$ cat src/rtl/sub_pkg.sv
// Shared types and helpers for the subtractor output stage.
// Beat layout, saturation limits and the overflow clamp function.
package sub_pkg;

  localparam int unsigned SubWidth = 32;

  localparam logic [SubWidth-1:0] SMAX = {1'b0, {(SubWidth - 1) {1'b1}}};
  localparam logic [SubWidth-1:0] SMIN = {1'b1, {(SubWidth - 1) {1'b0}}};

  typedef struct packed {
    logic [SubWidth-1:0] data;
    logic                sat;
  } sub_beat_t;

  typedef enum logic [1:0] {
    StEmpty,
    StOne,
    StTwo
  } occ_state_e;

  // A wrapped negative result means the true difference was too large, and vice versa.
  function automatic sub_beat_t sat_clamp(input logic [SubWidth-1:0] result,
                                          input logic                overflow,
                                          input logic                sat_mode);
    sub_beat_t beat;
    beat.data = result;
    beat.sat  = overflow;
    if (overflow && sat_mode) begin
      beat.data = result[SubWidth-1] ? SMAX : SMIN;
    end
    return beat;
  endfunction

endpackage

$ cat src/rtl/sub_skid_buf.sv
// Two-entry valid/ready buffer of sub_beat_t with strict FIFO ordering.
// Occupancy is tracked by a three-process FSM; the head entry drives the output.
module sub_skid_buf
  import sub_pkg::*;
(
  input  logic      clk,
  input  logic      rst,
  input  logic      in_valid,
  output logic      in_ready,
  input  sub_beat_t in_beat,
  output logic      out_valid,
  input  logic      out_ready,
  output sub_beat_t out_beat
);

  occ_state_e state_q, state_d;
  sub_beat_t  head_q, head_d;
  sub_beat_t  tail_q, tail_d;

  logic push;
  logic pop;

  assign push = in_valid && in_ready;
  assign pop  = out_valid && out_ready;

  always_ff @(posedge clk) begin
    if (rst) begin
      state_q <= StEmpty;
    end else begin
      state_q <= state_d;
    end
  end

  always_comb begin
    state_d = state_q;
    unique case (state_q)
      StEmpty: if (push) state_d = StOne;
      StOne: begin
        if (push && !pop) begin
          state_d = StTwo;
        end else if (pop && !push) begin
          state_d = StEmpty;
        end
      end
      StTwo:   if (pop) state_d = StOne;
      default: state_d = StEmpty;
    endcase
  end

  always_comb begin
    in_ready  = (state_q != StTwo);
    out_valid = (state_q != StEmpty);
    out_beat  = head_q;
  end

  // Head only changes when it is empty, being popped, or refilled from the tail.
  always_comb begin
    head_d = head_q;
    tail_d = tail_q;
    unique case (state_q)
      StEmpty: if (push) head_d = in_beat;
      StOne: begin
        if (push && pop) begin
          head_d = in_beat;
        end else if (push) begin
          tail_d = in_beat;
        end
      end
      StTwo:   if (pop) head_d = tail_q;
      default: ;
    endcase
  end

  always_ff @(posedge clk) begin
    if (rst) begin
      head_q <= '0;
      tail_q <= '0;
    end else begin
      head_q <= head_d;
      tail_q <= tail_d;
    end
  end

  assert property (@(posedge clk) disable iff (rst)
    out_valid && !out_ready |=> out_valid && (out_beat == $past(out_beat)));

  assert property (@(posedge clk) disable iff (rst)
    (state_q == StTwo) |-> !push);

endmodule

$ cat src/rtl/sub_sat_out_stage.sv
// Registered output stage for the signed subtractor: clamp, skid buffer, sticky flag.
// Define SUB_OVF_COUNT_EN to build the saturating overflow event counter.
module sub_sat_out_stage
  import sub_pkg::*;
#(
  parameter int unsigned WIDTH    = SubWidth,
  parameter bit          SAT_MODE = 1'b1,
  parameter int unsigned CNT_W    = 16
) (
  input  logic             clk,
  input  logic             rst,
  input  logic             in_valid,
  output logic             in_ready,
  input  logic [WIDTH-1:0] in_result,
  input  logic             in_overflow,
  output logic             out_valid,
  input  logic             out_ready,
  output logic [WIDTH-1:0] out_data,
  output logic             out_sat,
  output logic             sticky_ovf,
  input  logic             clr_sticky,
  output logic [CNT_W-1:0] ovf_count
);

  sub_beat_t in_beat;
  sub_beat_t out_beat;
  logic      buf_ready;
  logic      ready_q;
  logic      accept;
  logic      accept_ovf;
  logic      sticky_q, sticky_d;

  // Held low through reset and for the first cycle after it.
  always_ff @(posedge clk) begin
    if (rst) begin
      ready_q <= 1'b0;
    end else begin
      ready_q <= 1'b1;
    end
  end

  assign in_ready   = buf_ready && ready_q && !rst;
  assign accept     = in_valid && in_ready;
  assign accept_ovf = accept && in_overflow;
  assign in_beat    = sat_clamp(in_result, in_overflow, SAT_MODE);

  sub_skid_buf u_skid_buf (
    .clk      (clk),
    .rst      (rst),
    .in_valid (in_valid && in_ready),
    .in_ready (buf_ready),
    .in_beat  (in_beat),
    .out_valid(out_valid),
    .out_ready(out_ready),
    .out_beat (out_beat)
  );

  assign out_data = out_beat.data;
  assign out_sat  = out_beat.sat;

  always_comb begin
    sticky_d = clr_sticky ? 1'b0 : sticky_q;
    if (accept_ovf) begin
      sticky_d = 1'b1;
    end
  end

  always_ff @(posedge clk) begin
    if (rst) begin
      sticky_q <= 1'b0;
    end else begin
      sticky_q <= sticky_d;
    end
  end

  assign sticky_ovf = sticky_q;

`ifdef SUB_OVF_COUNT_EN
  logic [CNT_W-1:0] count_q, count_d;

  // Clear first, then count, so a simultaneous clear and overflow leaves one event.
  always_comb begin
    count_d = clr_sticky ? '0 : count_q;
    if (accept_ovf && (count_d != {CNT_W{1'b1}})) begin
      count_d = count_d + 1'b1;
    end
  end

  always_ff @(posedge clk) begin
    if (rst) begin
      count_q <= '0;
    end else begin
      count_q <= count_d;
    end
  end

  assign ovf_count = count_q;
`else
  assign ovf_count = '0;
`endif

endmodule

$ cat config.mk
export PLATFORM = asap7
export DESIGN_NAME = sub_sat_out_stage
export DESIGN_NICKNAME = d
export VERILOG_FILES = /design/src/rtl/sub_pkg.sv /design/src/rtl/sub_skid_buf.sv /design/src/rtl/sub_sat_out_stage.sv
export SDC_FILE = /design/constraint.sdc
export NUM_CORES = 1
export LEC_CHECK = 0
export BUFFER_PORTS_ARGS = -buffer_cell BUFx2_ASAP7_75t_R
export CAP_MARGIN = 20
export CORE_MARGIN = 1
export CORE_UTILIZATION = 50
export CORNER = TC
export DETAILED_ROUTE_END_ITERATION = 12
export PLACE_DENSITY = 0.79
export SYNTH_ARGS = -nofsm -noshare
export SYNTH_HDL_FRONTEND = slang
export SYNTH_SLANG_ARGS = --single-unit
$ cat constraint.sdc
# times in ps, capacitances in fF
create_clock -name clk -period 220 [get_ports clk]
set_input_delay 11 -clock clk [delete_from_list [all_inputs] [get_ports clk]]
set_output_delay 11 -clock clk [all_outputs]
set_load 5 [all_outputs]
==> results.sh, run 1 <==
export IMPL_status="finished, violations left"
export IMPL_violations="setup timing"
export IMPL_start_util=0.519
export IMPL_fmax_mhz=3950
export IMPL_place_area_um2=65.5
export IMPL_crit_path_end_kind="flop"
export IMPL_cts_clk_slew_worst_paths_ps=23
export IMPL_reg2regPathDepth=6
export IMPL_clock_sinks=70
export IMPL_endpoint="u_skid_buf.tail_q[16]"
export IMPL_grt_pass1_wl_um=2130
export IMPL_dieWidth_um=12.9
export IMPL_area_delta_synth_final_pct=26.4
export IMPL_cpMostUsedCell="BUFx6f"
export IMPL_powerDensity_nw_per_um2=11600
export IMPL_setup_viol=68
export IMPL_crit_start="u_skid_buf.state_q[0]"
export IMPL_finalInstanceArea_um2=74.6
export IMPL_startpoint_type="flop"
export IMPL_grt_max_degree=63
export IMPL_die_area_um2=165
export IMPL_numPortBuffers=73
export IMPL_required_ps=278
export IMPL_netlist_instances=499
export IMPL_dp_hpwl_um=835
export IMPL_syn_area_per_cell_um2=0.118
export IMPL_crit_type="flop to flop"
export IMPL_critPathMaxStageDelay_ps=60
export IMPL_drt_iter0_drc=261
export IMPL_layout_drive_gt1_share=0.496
export IMPL_slowest_stage="OR5x2"
export IMPL_n_fill_cell=553
export IMPL_place_gp_congestion=0.550
export IMPL_synth_xor_area_frac=0.00272
export IMPL_viasPerCell=7.17
export IMPL_ys_types=20
export IMPL_synthAdderAreaFrac=0
export IMPL_synth_comb_area_leader="compound AO/OA/AOI/OAI gates"
export IMPL_wl_per_cell_um=1.97
export IMPL_finalCritPeriodShare=1.15
export IMPL_drc=0
export IMPL_slew_viol_final=0
export IMPL_multi_input_area_um2=31.4
export IMPL_vias=5024
export IMPL_clockBufferDepth=2
export IMPL_fin_util=0.656
export IMPL_cap_violations=0
export IMPL_tritoncts="done"
export IMPL_first_pass_iters=4
export IMPL_coreArea_um2=114
export IMPL_power_leakage_nw=77.8
export IMPL_synth_area_um2=59.0
export IMPL_antenna_cells=0
export IMPL_root_buffer="BUFx4"
export IMPL_whs_ps=5.30
export IMPL_rrSetupSlack_ps=-33
export IMPL_critical_path_arrival_ps=311
export IMPL_hold_path_class="input port to flop"
export IMPL_worstPathCellList="BUFx3 -> OR5x2 -> BUFx6f -> BUFx12f -> BUFx6f -> OA211x2"
export IMPL_htreeDepth=3
export IMPL_slew_headroom=0.766
export IMPL_p_total_w=0.000862
export IMPL_hold_path_startpoint="rst"
export IMPL_yosys_area_share_simple=0.121
export IMPL_seq_area_frac_synth=0.346
export IMPL_ys_warn_count=1
export IMPL_ant_nets=0
export IMPL_grt_pass1_vias=4495
export IMPL_fin_nets=656
export IMPL_clk_latency_ps=63
export IMPL_rows=39
export IMPL_overflow=0
export IMPL_io_pins=90
export IMPL_cp_max_fo=6
export IMPL_numCtsBuffers=9
export IMPL_ir_drop_mv=6.58
export IMPL_worstReg2RegStart="u_skid_buf.state_q[0]"
export IMPL_finalHoldViolations=0
export IMPL_post_route_min_period_ps=253
export IMPL_gr_usage_all_layers=0.0979
export IMPL_wl_um=1380
export IMPL_tightest_slew_ps=74.7
export IMPL_timing_rr_end="u_skid_buf.tail_q[16]"
export IMPL_worst_slack_ps=-32.9
export IMPL_synth_compound_area_frac=0.387
export IMPL_dp_slack_ps=-26.0
export IMPL_skew_ps=3.38
export IMPL_rsz0062_at_grt="true"
export IMPL_ys_ff_latch=70
export IMPL_die_y_um=12.9
export IMPL_seq_area_um2=20.4
-- synthesized netlist by cell type, drive strengths merged --
cell type / number / area share
TIELO: 1 / 0.00074
INV: 74 / 0.055
AND3: 2 / 0.0030
OR5: 1 / 0.0020
AND4: 1 / 0.0017
OA21: 4 / 0.0069
DFFHQN: 70 / 0.35
OA211: 100 / 0.20
XOR2: 1 / 0.0027
AOI211: 1 / 0.0030
BUF: 68 / 0.088
OR4: 1 / 0.0020
AOI22: 1 / 0.0025
NAND2: 37 / 0.055
NOR2: 35 / 0.052
AO221: 31 / 0.077
AO21: 66 / 0.098
OAI21: 1 / 0.0020
AND2: 4 / 0.0059
-- cells by family after synthesis --
kind of cell           Yosys count
AO/OA/AOI/OAI                  204
buffers and inverters          142
AND/OR/NAND/NOR                 81
flip-flops                      70
XOR/XNOR                         1
other                            1
-- metrics by stage --
step                      setup TNS, ps  std cells
after floorplan                    -875        514
after global placement             -879        626
after detailed placement          -1141        626
after CTS                         -1614        696
after global routing              -2149        701
final                             -1767        701
-- state kept, by name (all words and copies together) (netlist names) --
| signal | count |
|---|---|
| u_skid_buf.tail_q | 33 |
| sticky_ovf | 1 |
| u_skid_buf.state_q | 2 |
| u_skid_buf.out_beat | 33 |
| ready_q | 1 |
-- cells in the final DEF (no fill, tap or decap), types with 3 or more instances in the layout --
master    count
NAND2x2      20
OA21x2        4
OA211x2     100
AO21x1       66
DFFHQNx1     70
BUFx4         9
BUFx12f       5
TIELOx1      16
INVx3         6
NAND2x1      17
BUFx6f       22
NOR2x1       35
INVx1        73
BUFx10        3
BUFx2       110
AO221x1      31
BUFx3        21
-- where the power goes --
group	switching, W	internal, W
Sequential	0.00000939	0.000393
Clock	0.000141	0.000121
Combinational	0.000104	0.0000939
Total	0.000254	0.000607
-- layer usage --
layer,wire (um),vias to the layer above,global-route usage
M1,-,1956,-
M2,481,2518,0.241
M3,644,478,0.175
M4,198,72,0.0290
M5,60,0,0.0379
M6,0,0,0
M7,0,-,0
-- how the worst min path moves through the flow --
stage	to	slack [ps]	cells after the start
finish	u_skid_buf.state_q[1]	5	4
global route	u_skid_buf.state_q[1]	1	4
CTS	u_skid_buf.state_q[1]	2	4
detailed placement	u_skid_buf.state_q[1]	37	2
global placement	u_skid_buf.state_q[1]	36	2
floorplan	u_skid_buf.state_q[1]	7	1
-- layout make-up --
class	count	share of cell area
multi-input cells	286	0.421
well taps	78	0.0305
repair buffers	161	0.199
tie cells	16	0.00938
flip-flops and latches	70	0.274
clock inverters	5	0.00489
inverters	74	0.0438
clock buffers	11	0.0178
-- what timing repair did --
item	4_1_cts	5_1_grt
hold endpoints to repair	34	0
resized for setup	31	36
hold buffers	39	0
endpoints found under the setup margin	68	68
gates cloned	7	4
setup buffers	8	1
pin swaps	7	20
-- critical path: cells and delay by family, from the launching register on --
family / cells / cell delay [ps]
buf+inv: 4 / 96
flops: 1 / 58
compound gates: 1 / 30
simple gates: 1 / 60
No activity file was read; power rests on OpenSTA's default activity.
==> inputs of run 2 (changes only) <==
CORE_UTILIZATION = 51   (was 50)
PLACE_DENSITY = 0.81   (was 0.79)
==> run 2 against run 1 <==
Critical path type unchanged. Core utilization shrank 0.68 points. Cell count fell by 0.57%. Largest cell class unchanged. Sequential cell count unchanged. Count of clock-buffer cells in the layout is 1 higher. The run still ends with setup timing unresolved.
==> results.sh, run 2 (same netlist as run 1, synthesis figures left out) <==
export IMPL_clockBufferDepth=2
export IMPL_setup_viol=68
export IMPL_grt_max_degree=63
export IMPL_grt_pass1_wl_um=2050
export IMPL_stdcell_count=697
export IMPL_drt_iter0_drc=214
export IMPL_cp_max_fo=36
export IMPL_post_route_min_period_ps=251
export IMPL_area_delta_synth_final_pct=23.9
export IMPL_rsz0062_at_grt="true"
export IMPL_worst_slack_ps=-31.4
export IMPL_ant_nets=0
export IMPL_final_cell_mix="110 x BUFx2, 100 x OA211x2, 72 x INVx1, 70 x DFFHQNx1, 66 x AO21x1"
export IMPL_cap_violations=0
export IMPL_final_common_cell="BUFx2"
export IMPL_antenna_cells=0
export IMPL_wl_per_cell_um=1.83
export IMPL_critPathMaxStageDelay_ps=58
export IMPL_slew_headroom=0.574
export IMPL_crit_path_end_kind="flop"
export IMPL_layout_drive_gt1_share=0.467
export IMPL_start_util=0.524
export IMPL_rows=39
export IMPL_dp_hpwl_um=858
export IMPL_htreeDepth=3
export IMPL_startpoint_type="flop"
export IMPL_overflow=0
export IMPL_placed_cells=632
export IMPL_numPortBuffers=73
export IMPL_tightest_slew_ps=136
export IMPL_numCtsBuffers=9
export IMPL_fin_nets=652
export IMPL_place_area_um2=66.2
export IMPL_drc=0
export IMPL_die_y_um=12.8
export IMPL_die_area_um2=163
export IMPL_root_buffer="BUFx4"
export IMPL_grt_pass1_vias=4449
export IMPL_clock_sinks=70
export IMPL_hold_path_class="input port to flop"
export IMPL_gr_usage_all_layers=0.0944
export IMPL_crit_type="flop to flop"
export IMPL_status="finished, violations left"
export IMPL_powerDensity_nw_per_um2=12100
export IMPL_first_pass_iters=4
export IMPL_dieWidth_um=12.8
export IMPL_tns_ps=-1659
export IMPL_wl_um=1280
export IMPL_cts_clk_slew_worst_paths_ps=23
export IMPL_finalHoldViolations=0
export IMPL_place_gp_congestion=0.546
export IMPL_worstPathCellList="BUFx3 -> NAND2x2 -> OR5x1 -> BUFx10 -> NAND2x1 -> OA211x2"
export IMPL_critical_path_arrival_ps=301
export IMPL_tritoncts="done"
export IMPL_vias=4862
export IMPL_fmax_mhz=3980
export IMPL_finalCritPeriodShare=1.14
export IMPL_power_leakage_nw=73.4
export IMPL_required_ps=270
export IMPL_skew_ps=4.06
export IMPL_clk_latency_ps=62
export IMPL_violations="setup timing"
export IMPL_slowest_stage="DFFHQNx1"
export IMPL_io_pins=90
export IMPL_finalInstanceArea_um2=73.1
export IMPL_coreArea_um2=113
export IMPL_viasPerCell=6.98
export IMPL_ir_drop_mv=5.40
export IMPL_slew_viol_final=0
[run 2: changes by cell type in the layout (fill, tap and decap cells not counted), moves of 3 or more]
cell,before,now
BUFx12f,5,0
BUFx3,21,17
BUFx6f,22,28
INVx3,6,3
NAND2x1,17,33
NAND2x2,20,4
[run 2: critical path: cells and delay by family (launching register included)]
| family | cells | cell delay [ps] |
|---|---|---|
| AND/OR/NAND/NOR | 3 | 85 |
| buffers and inverters | 2 | 63 |
| AO/OA/AOI/OAI | 1 | 28 |
| flip-flops | 1 | 58 |
[run 2: layout make-up]
class,instances,area (um2)
tap,78,2.27
fill,574,39.5
sequential,70,20.4
inverter,74,3.30
clock buffer,12,1.55
timing repair buffer,157,14.0
clock inverter,4,0.321
multi-input combinational,286,30.5
tie,16,0.700
[run 2: what timing repair did]
item                                    4_1_cts  5_1_grt
hold buffers                                 37        0
endpoints found under the hold margin        35        0
pin swaps                                     8        3
endpoints found under the setup margin       63       69
cloned                                        3        1
setup buffers                                 8        1
gates resized for setup                      26       11
[run 2: metal layers]
| layer | part of all wire | wire length [um] | track usage |
|---|---|---|---|
| M2 | 0.37 | 467 | 0.228 |
| M3 | 0.45 | 580 | 0.175 |
| M4 | 0.13 | 171 | 0.0284 |
| M5 | 0.044 | 56 | 0.0339 |
| M6 | 0 | 0 | 0 |
| M7 | 0 | 0 | 0 |
[run 2: power by group]
| part | leakage [nW] | internal (W) | switching, W |
|---|---|---|---|
| Combinational | 55.6 | 0.0000969 | 0.000103 |
| Sequential | 15.4 | 0.000393 | 0.00000914 |
| Clock | 2.35 | 0.000140 | 0.000140 |
[run 2: final timing paths]
check,to,cells after the start,startpoint,slack (ps)
worst max-delay path,u_skid_buf.tail_q[31],6,u_skid_buf.state_q[1],-31
worst min-delay path,u_skid_buf.tail_q[0],3,in_overflow,7
worst max register to register,u_skid_buf.tail_q[31],6,u_skid_buf.state_q[1],-31
worst min register to register,sticky_ovf,2,sticky_ovf,78
[run 2: metrics by stage]
stage	util	total power (W)	hold WS, ps	setup slack, ps
floorplan	-	0.000559	6.69	-22.8
global placement	0.588	0.000597	45.1	-10.6
detailed placement	0.588	0.000598	45.2	-12.4
CTS	0.644	0.000880	5.76	-24.3
global route	0.649	0.000903	4.98	-38.8
finish	0.649	0.000882	6.89	-31.4
==> inputs of run 3 (changes only) <==
CELL_PAD_IN_SITES_DETAIL_PLACEMENT = 1   (was not set)
CELL_PAD_IN_SITES_GLOBAL_PLACEMENT = 1   (was not set)
CORE_UTILIZATION = 39   (was 51)
PLACE_DENSITY = 0.8   (was 0.81)
==> run 3 against run 2 <==
Die area increased by 26%. Global-route usage decreased by 0.56 points. Sequential share of layout area is 0.072 points lower. Clock skew decreased by 0.53 ps. The run still ends with setup timing unresolved. Combinational power about the same. Setup slack improved by 3.0 ps. Non-clock buffer count rose by 4. Count of clock-buffer cells in the layout rose by 2. Clock power shrank 7.2%.
==> results.sh, run 3 (same netlist as run 1, synthesis figures left out) <==
export IMPL_grt_pass1_vias=4913
export IMPL_critPathMaxStageDelay_ps=57
export IMPL_slew_headroom=0.795
export IMPL_place_area_um2=66.7
export IMPL_tritoncts="done"
export IMPL_area_delta_synth_final_pct=24.2
export IMPL_viasPerCell=6.96
export IMPL_place_gp_congestion=0.545
export IMPL_dp_hpwl_um=977
export IMPL_drt_iter0_drc=189
export IMPL_wl_um=1470
export IMPL_gr_usage_all_layers=0.0888
export IMPL_final_common_cell="BUFx2"
export IMPL_worstPathCellList="BUFx3 -> NAND2x2 -> OR5x1 -> BUFx10 -> NAND2x1 -> OA211x2"
export IMPL_ir_drop_mv=3.64
export IMPL_slowest_stage="DFFHQNx1"
export IMPL_dieWidth_um=14.3
export IMPL_wl_m4_um=130
export IMPL_skew_ps=3.53
export IMPL_p_total_w=0.000863
export IMPL_die_area_um2=204
export IMPL_fmax_mhz=4030
export IMPL_cts_clk_slew_worst_paths_ps=23
export IMPL_powerDensity_nw_per_um2=11800
export IMPL_whs_ps=6.72
export IMPL_grt_max_degree=63
export IMPL_ant_nets=0
export IMPL_crit_type="flop to flop"
export IMPL_seq_area_um2=20.4
export IMPL_switching_power_w=0.000248
export IMPL_first_pass_iters=4
export IMPL_finalInstanceArea_um2=73.2
export IMPL_slew_viol_final=0
export IMPL_clock_power_share=0.301
export IMPL_hold_path_startpoint="clr_sticky"
export IMPL_clock_sinks=70
export IMPL_worstReg2RegStart="u_skid_buf.state_q[1]"
export IMPL_rrSetupSlack_ps=-28
export IMPL_cp_max_fo=30
export IMPL_wl_m2_um=549
export IMPL_rows=45
export IMPL_min_to="sticky_ovf"
export IMPL_fin_nets=656
export IMPL_p_comb_frac=0.233
export IMPL_numCtsBuffers=9
export IMPL_layout_drive_gt1_share=0.474
export IMPL_status="finished, violations left"
export IMPL_final_cell_mix="110 x BUFx2, 100 x OA211x2, 70 x INVx1, 70 x DFFHQNx1, 66 x AO21x1"
export IMPL_dp_slack_ps=-12.5
export IMPL_clk_latency_ps=62
export IMPL_worst_slack_ps=-28.4
export IMPL_cap_violations=0
export IMPL_timing_rr_end="u_skid_buf.tail_q[24]"
export IMPL_n_fill_cell=1059
export IMPL_drc=0
export IMPL_htreeDepth=3
export IMPL_hold_path_class="input port to flop"
export IMPL_clockBufferDepth=2
export IMPL_p_int_w=0.000615
export IMPL_finalCritPeriodShare=1.13
export IMPL_swShare=0.287
export IMPL_crit_path_end_kind="flop"
export IMPL_multi_input_area_um2=30.4
export IMPL_die_y_um=14.3
export IMPL_fin_util=0.492
export IMPL_finalHoldViolations=0
export IMPL_startpoint_type="flop"
export IMPL_coreArea_um2=149
export IMPL_numPortBuffers=73
export IMPL_reg2regPathDepth=6
export IMPL_power_leakage_nw=72.8
export IMPL_seqPwrFrac=0.466
export IMPL_setup_viol=67
export IMPL_rsz0062_at_grt="true"
export IMPL_wl_m3_um=741
export IMPL_grt_pass1_wl_um=2360
export IMPL_vias=4960
export IMPL_post_route_min_period_ps=248
export IMPL_overflow=0
export IMPL_io_pins=90
export IMPL_wl_per_cell_um=2.06
export IMPL_critical_path_arrival_ps=300
export IMPL_violations="setup timing"
export IMPL_tightest_slew_ps=65.7
export IMPL_start_util=0.396
export IMPL_antenna_cells=0
export IMPL_holdPathStages=5
export IMPL_required_ps=271
export IMPL_root_buffer="BUFx4"
run 3: cell type report:
type                    count  share of cell area
multi-input cells         286               0.415
flip-flops and latches     70               0.279
clock inverters             2             0.00199
clock buffers              14              0.0211
inverters                  74              0.0454
tie cells                  16             0.00955
repair buffers            161               0.192
well taps                  90              0.0358
run 3: worst max-delay path: cells and delay by family (launching register included):
kind            cells  cell delay (ps)
buf+inv             2               62
compound gates      1               28
flops               1               57
simple gates        3               81
run 3: how the worst max path moves through the flow:
stage | start | cells after the start | slack (ps) | end
2_1_floorplan | u_skid_buf.state_q[1] | 6 | -23 | u_skid_buf.tail_q[14]
3_3_place_gp | u_skid_buf.state_q[1] | 5 | -11 | u_skid_buf.tail_q[32]
3_5_place_dp | u_skid_buf.state_q[1] | 5 | -12 | u_skid_buf.tail_q[0]
4_1_cts | u_skid_buf.state_q[1] | 6 | -21 | u_skid_buf.out_beat[19]
5_1_grt | u_skid_buf.state_q[0] | 6 | -33 | u_skid_buf.tail_q[2]
6_report | u_skid_buf.state_q[1] | 6 | -28 | u_skid_buf.tail_q[24]
run 3: timing repair:
action	CTS	global route
cloned	4	1
hold buffers	38	1
pin swaps	4	1
endpoints found under the setup margin	67	71
setup buffers	8	1
resized for setup	20	8
endpoints found under the hold margin	34	1
run 3: power groups by stage:
stage | logic, W | clock network, W | registers [W]
after detailed placement | 0.000181 | 0 | 0.000419
final | 0.000201 | 0.000259 | 0.000402
after floorplan | 0.000142 | 0 | 0.000417
after global routing | 0.000210 | 0.000275 | 0.000403
after CTS | 0.000199 | 0.000261 | 0.000402
after global placement | 0.000179 | 0 | 0.000418
run 3: per-layer routing:
| layer | part of all wire | global-route usage |
|---|---|---|
| M5 | 0.031 | 0.0227 |
| M3 | 0.50 | 0.185 |
| M7 | 0 | 0 |
| M6 | 0 | 0 |
| M2 | 0.37 | 0.192 |
| M4 | 0.089 | 0.0300 |
run 3: per-stage QoR:
stage               setup TNS [ps]  instances
floorplan                     -875        514
global placement              -270        646
detailed placement            -387        646
CTS                          -1121        712
global route                 -1890        713
finish                       -1492        713
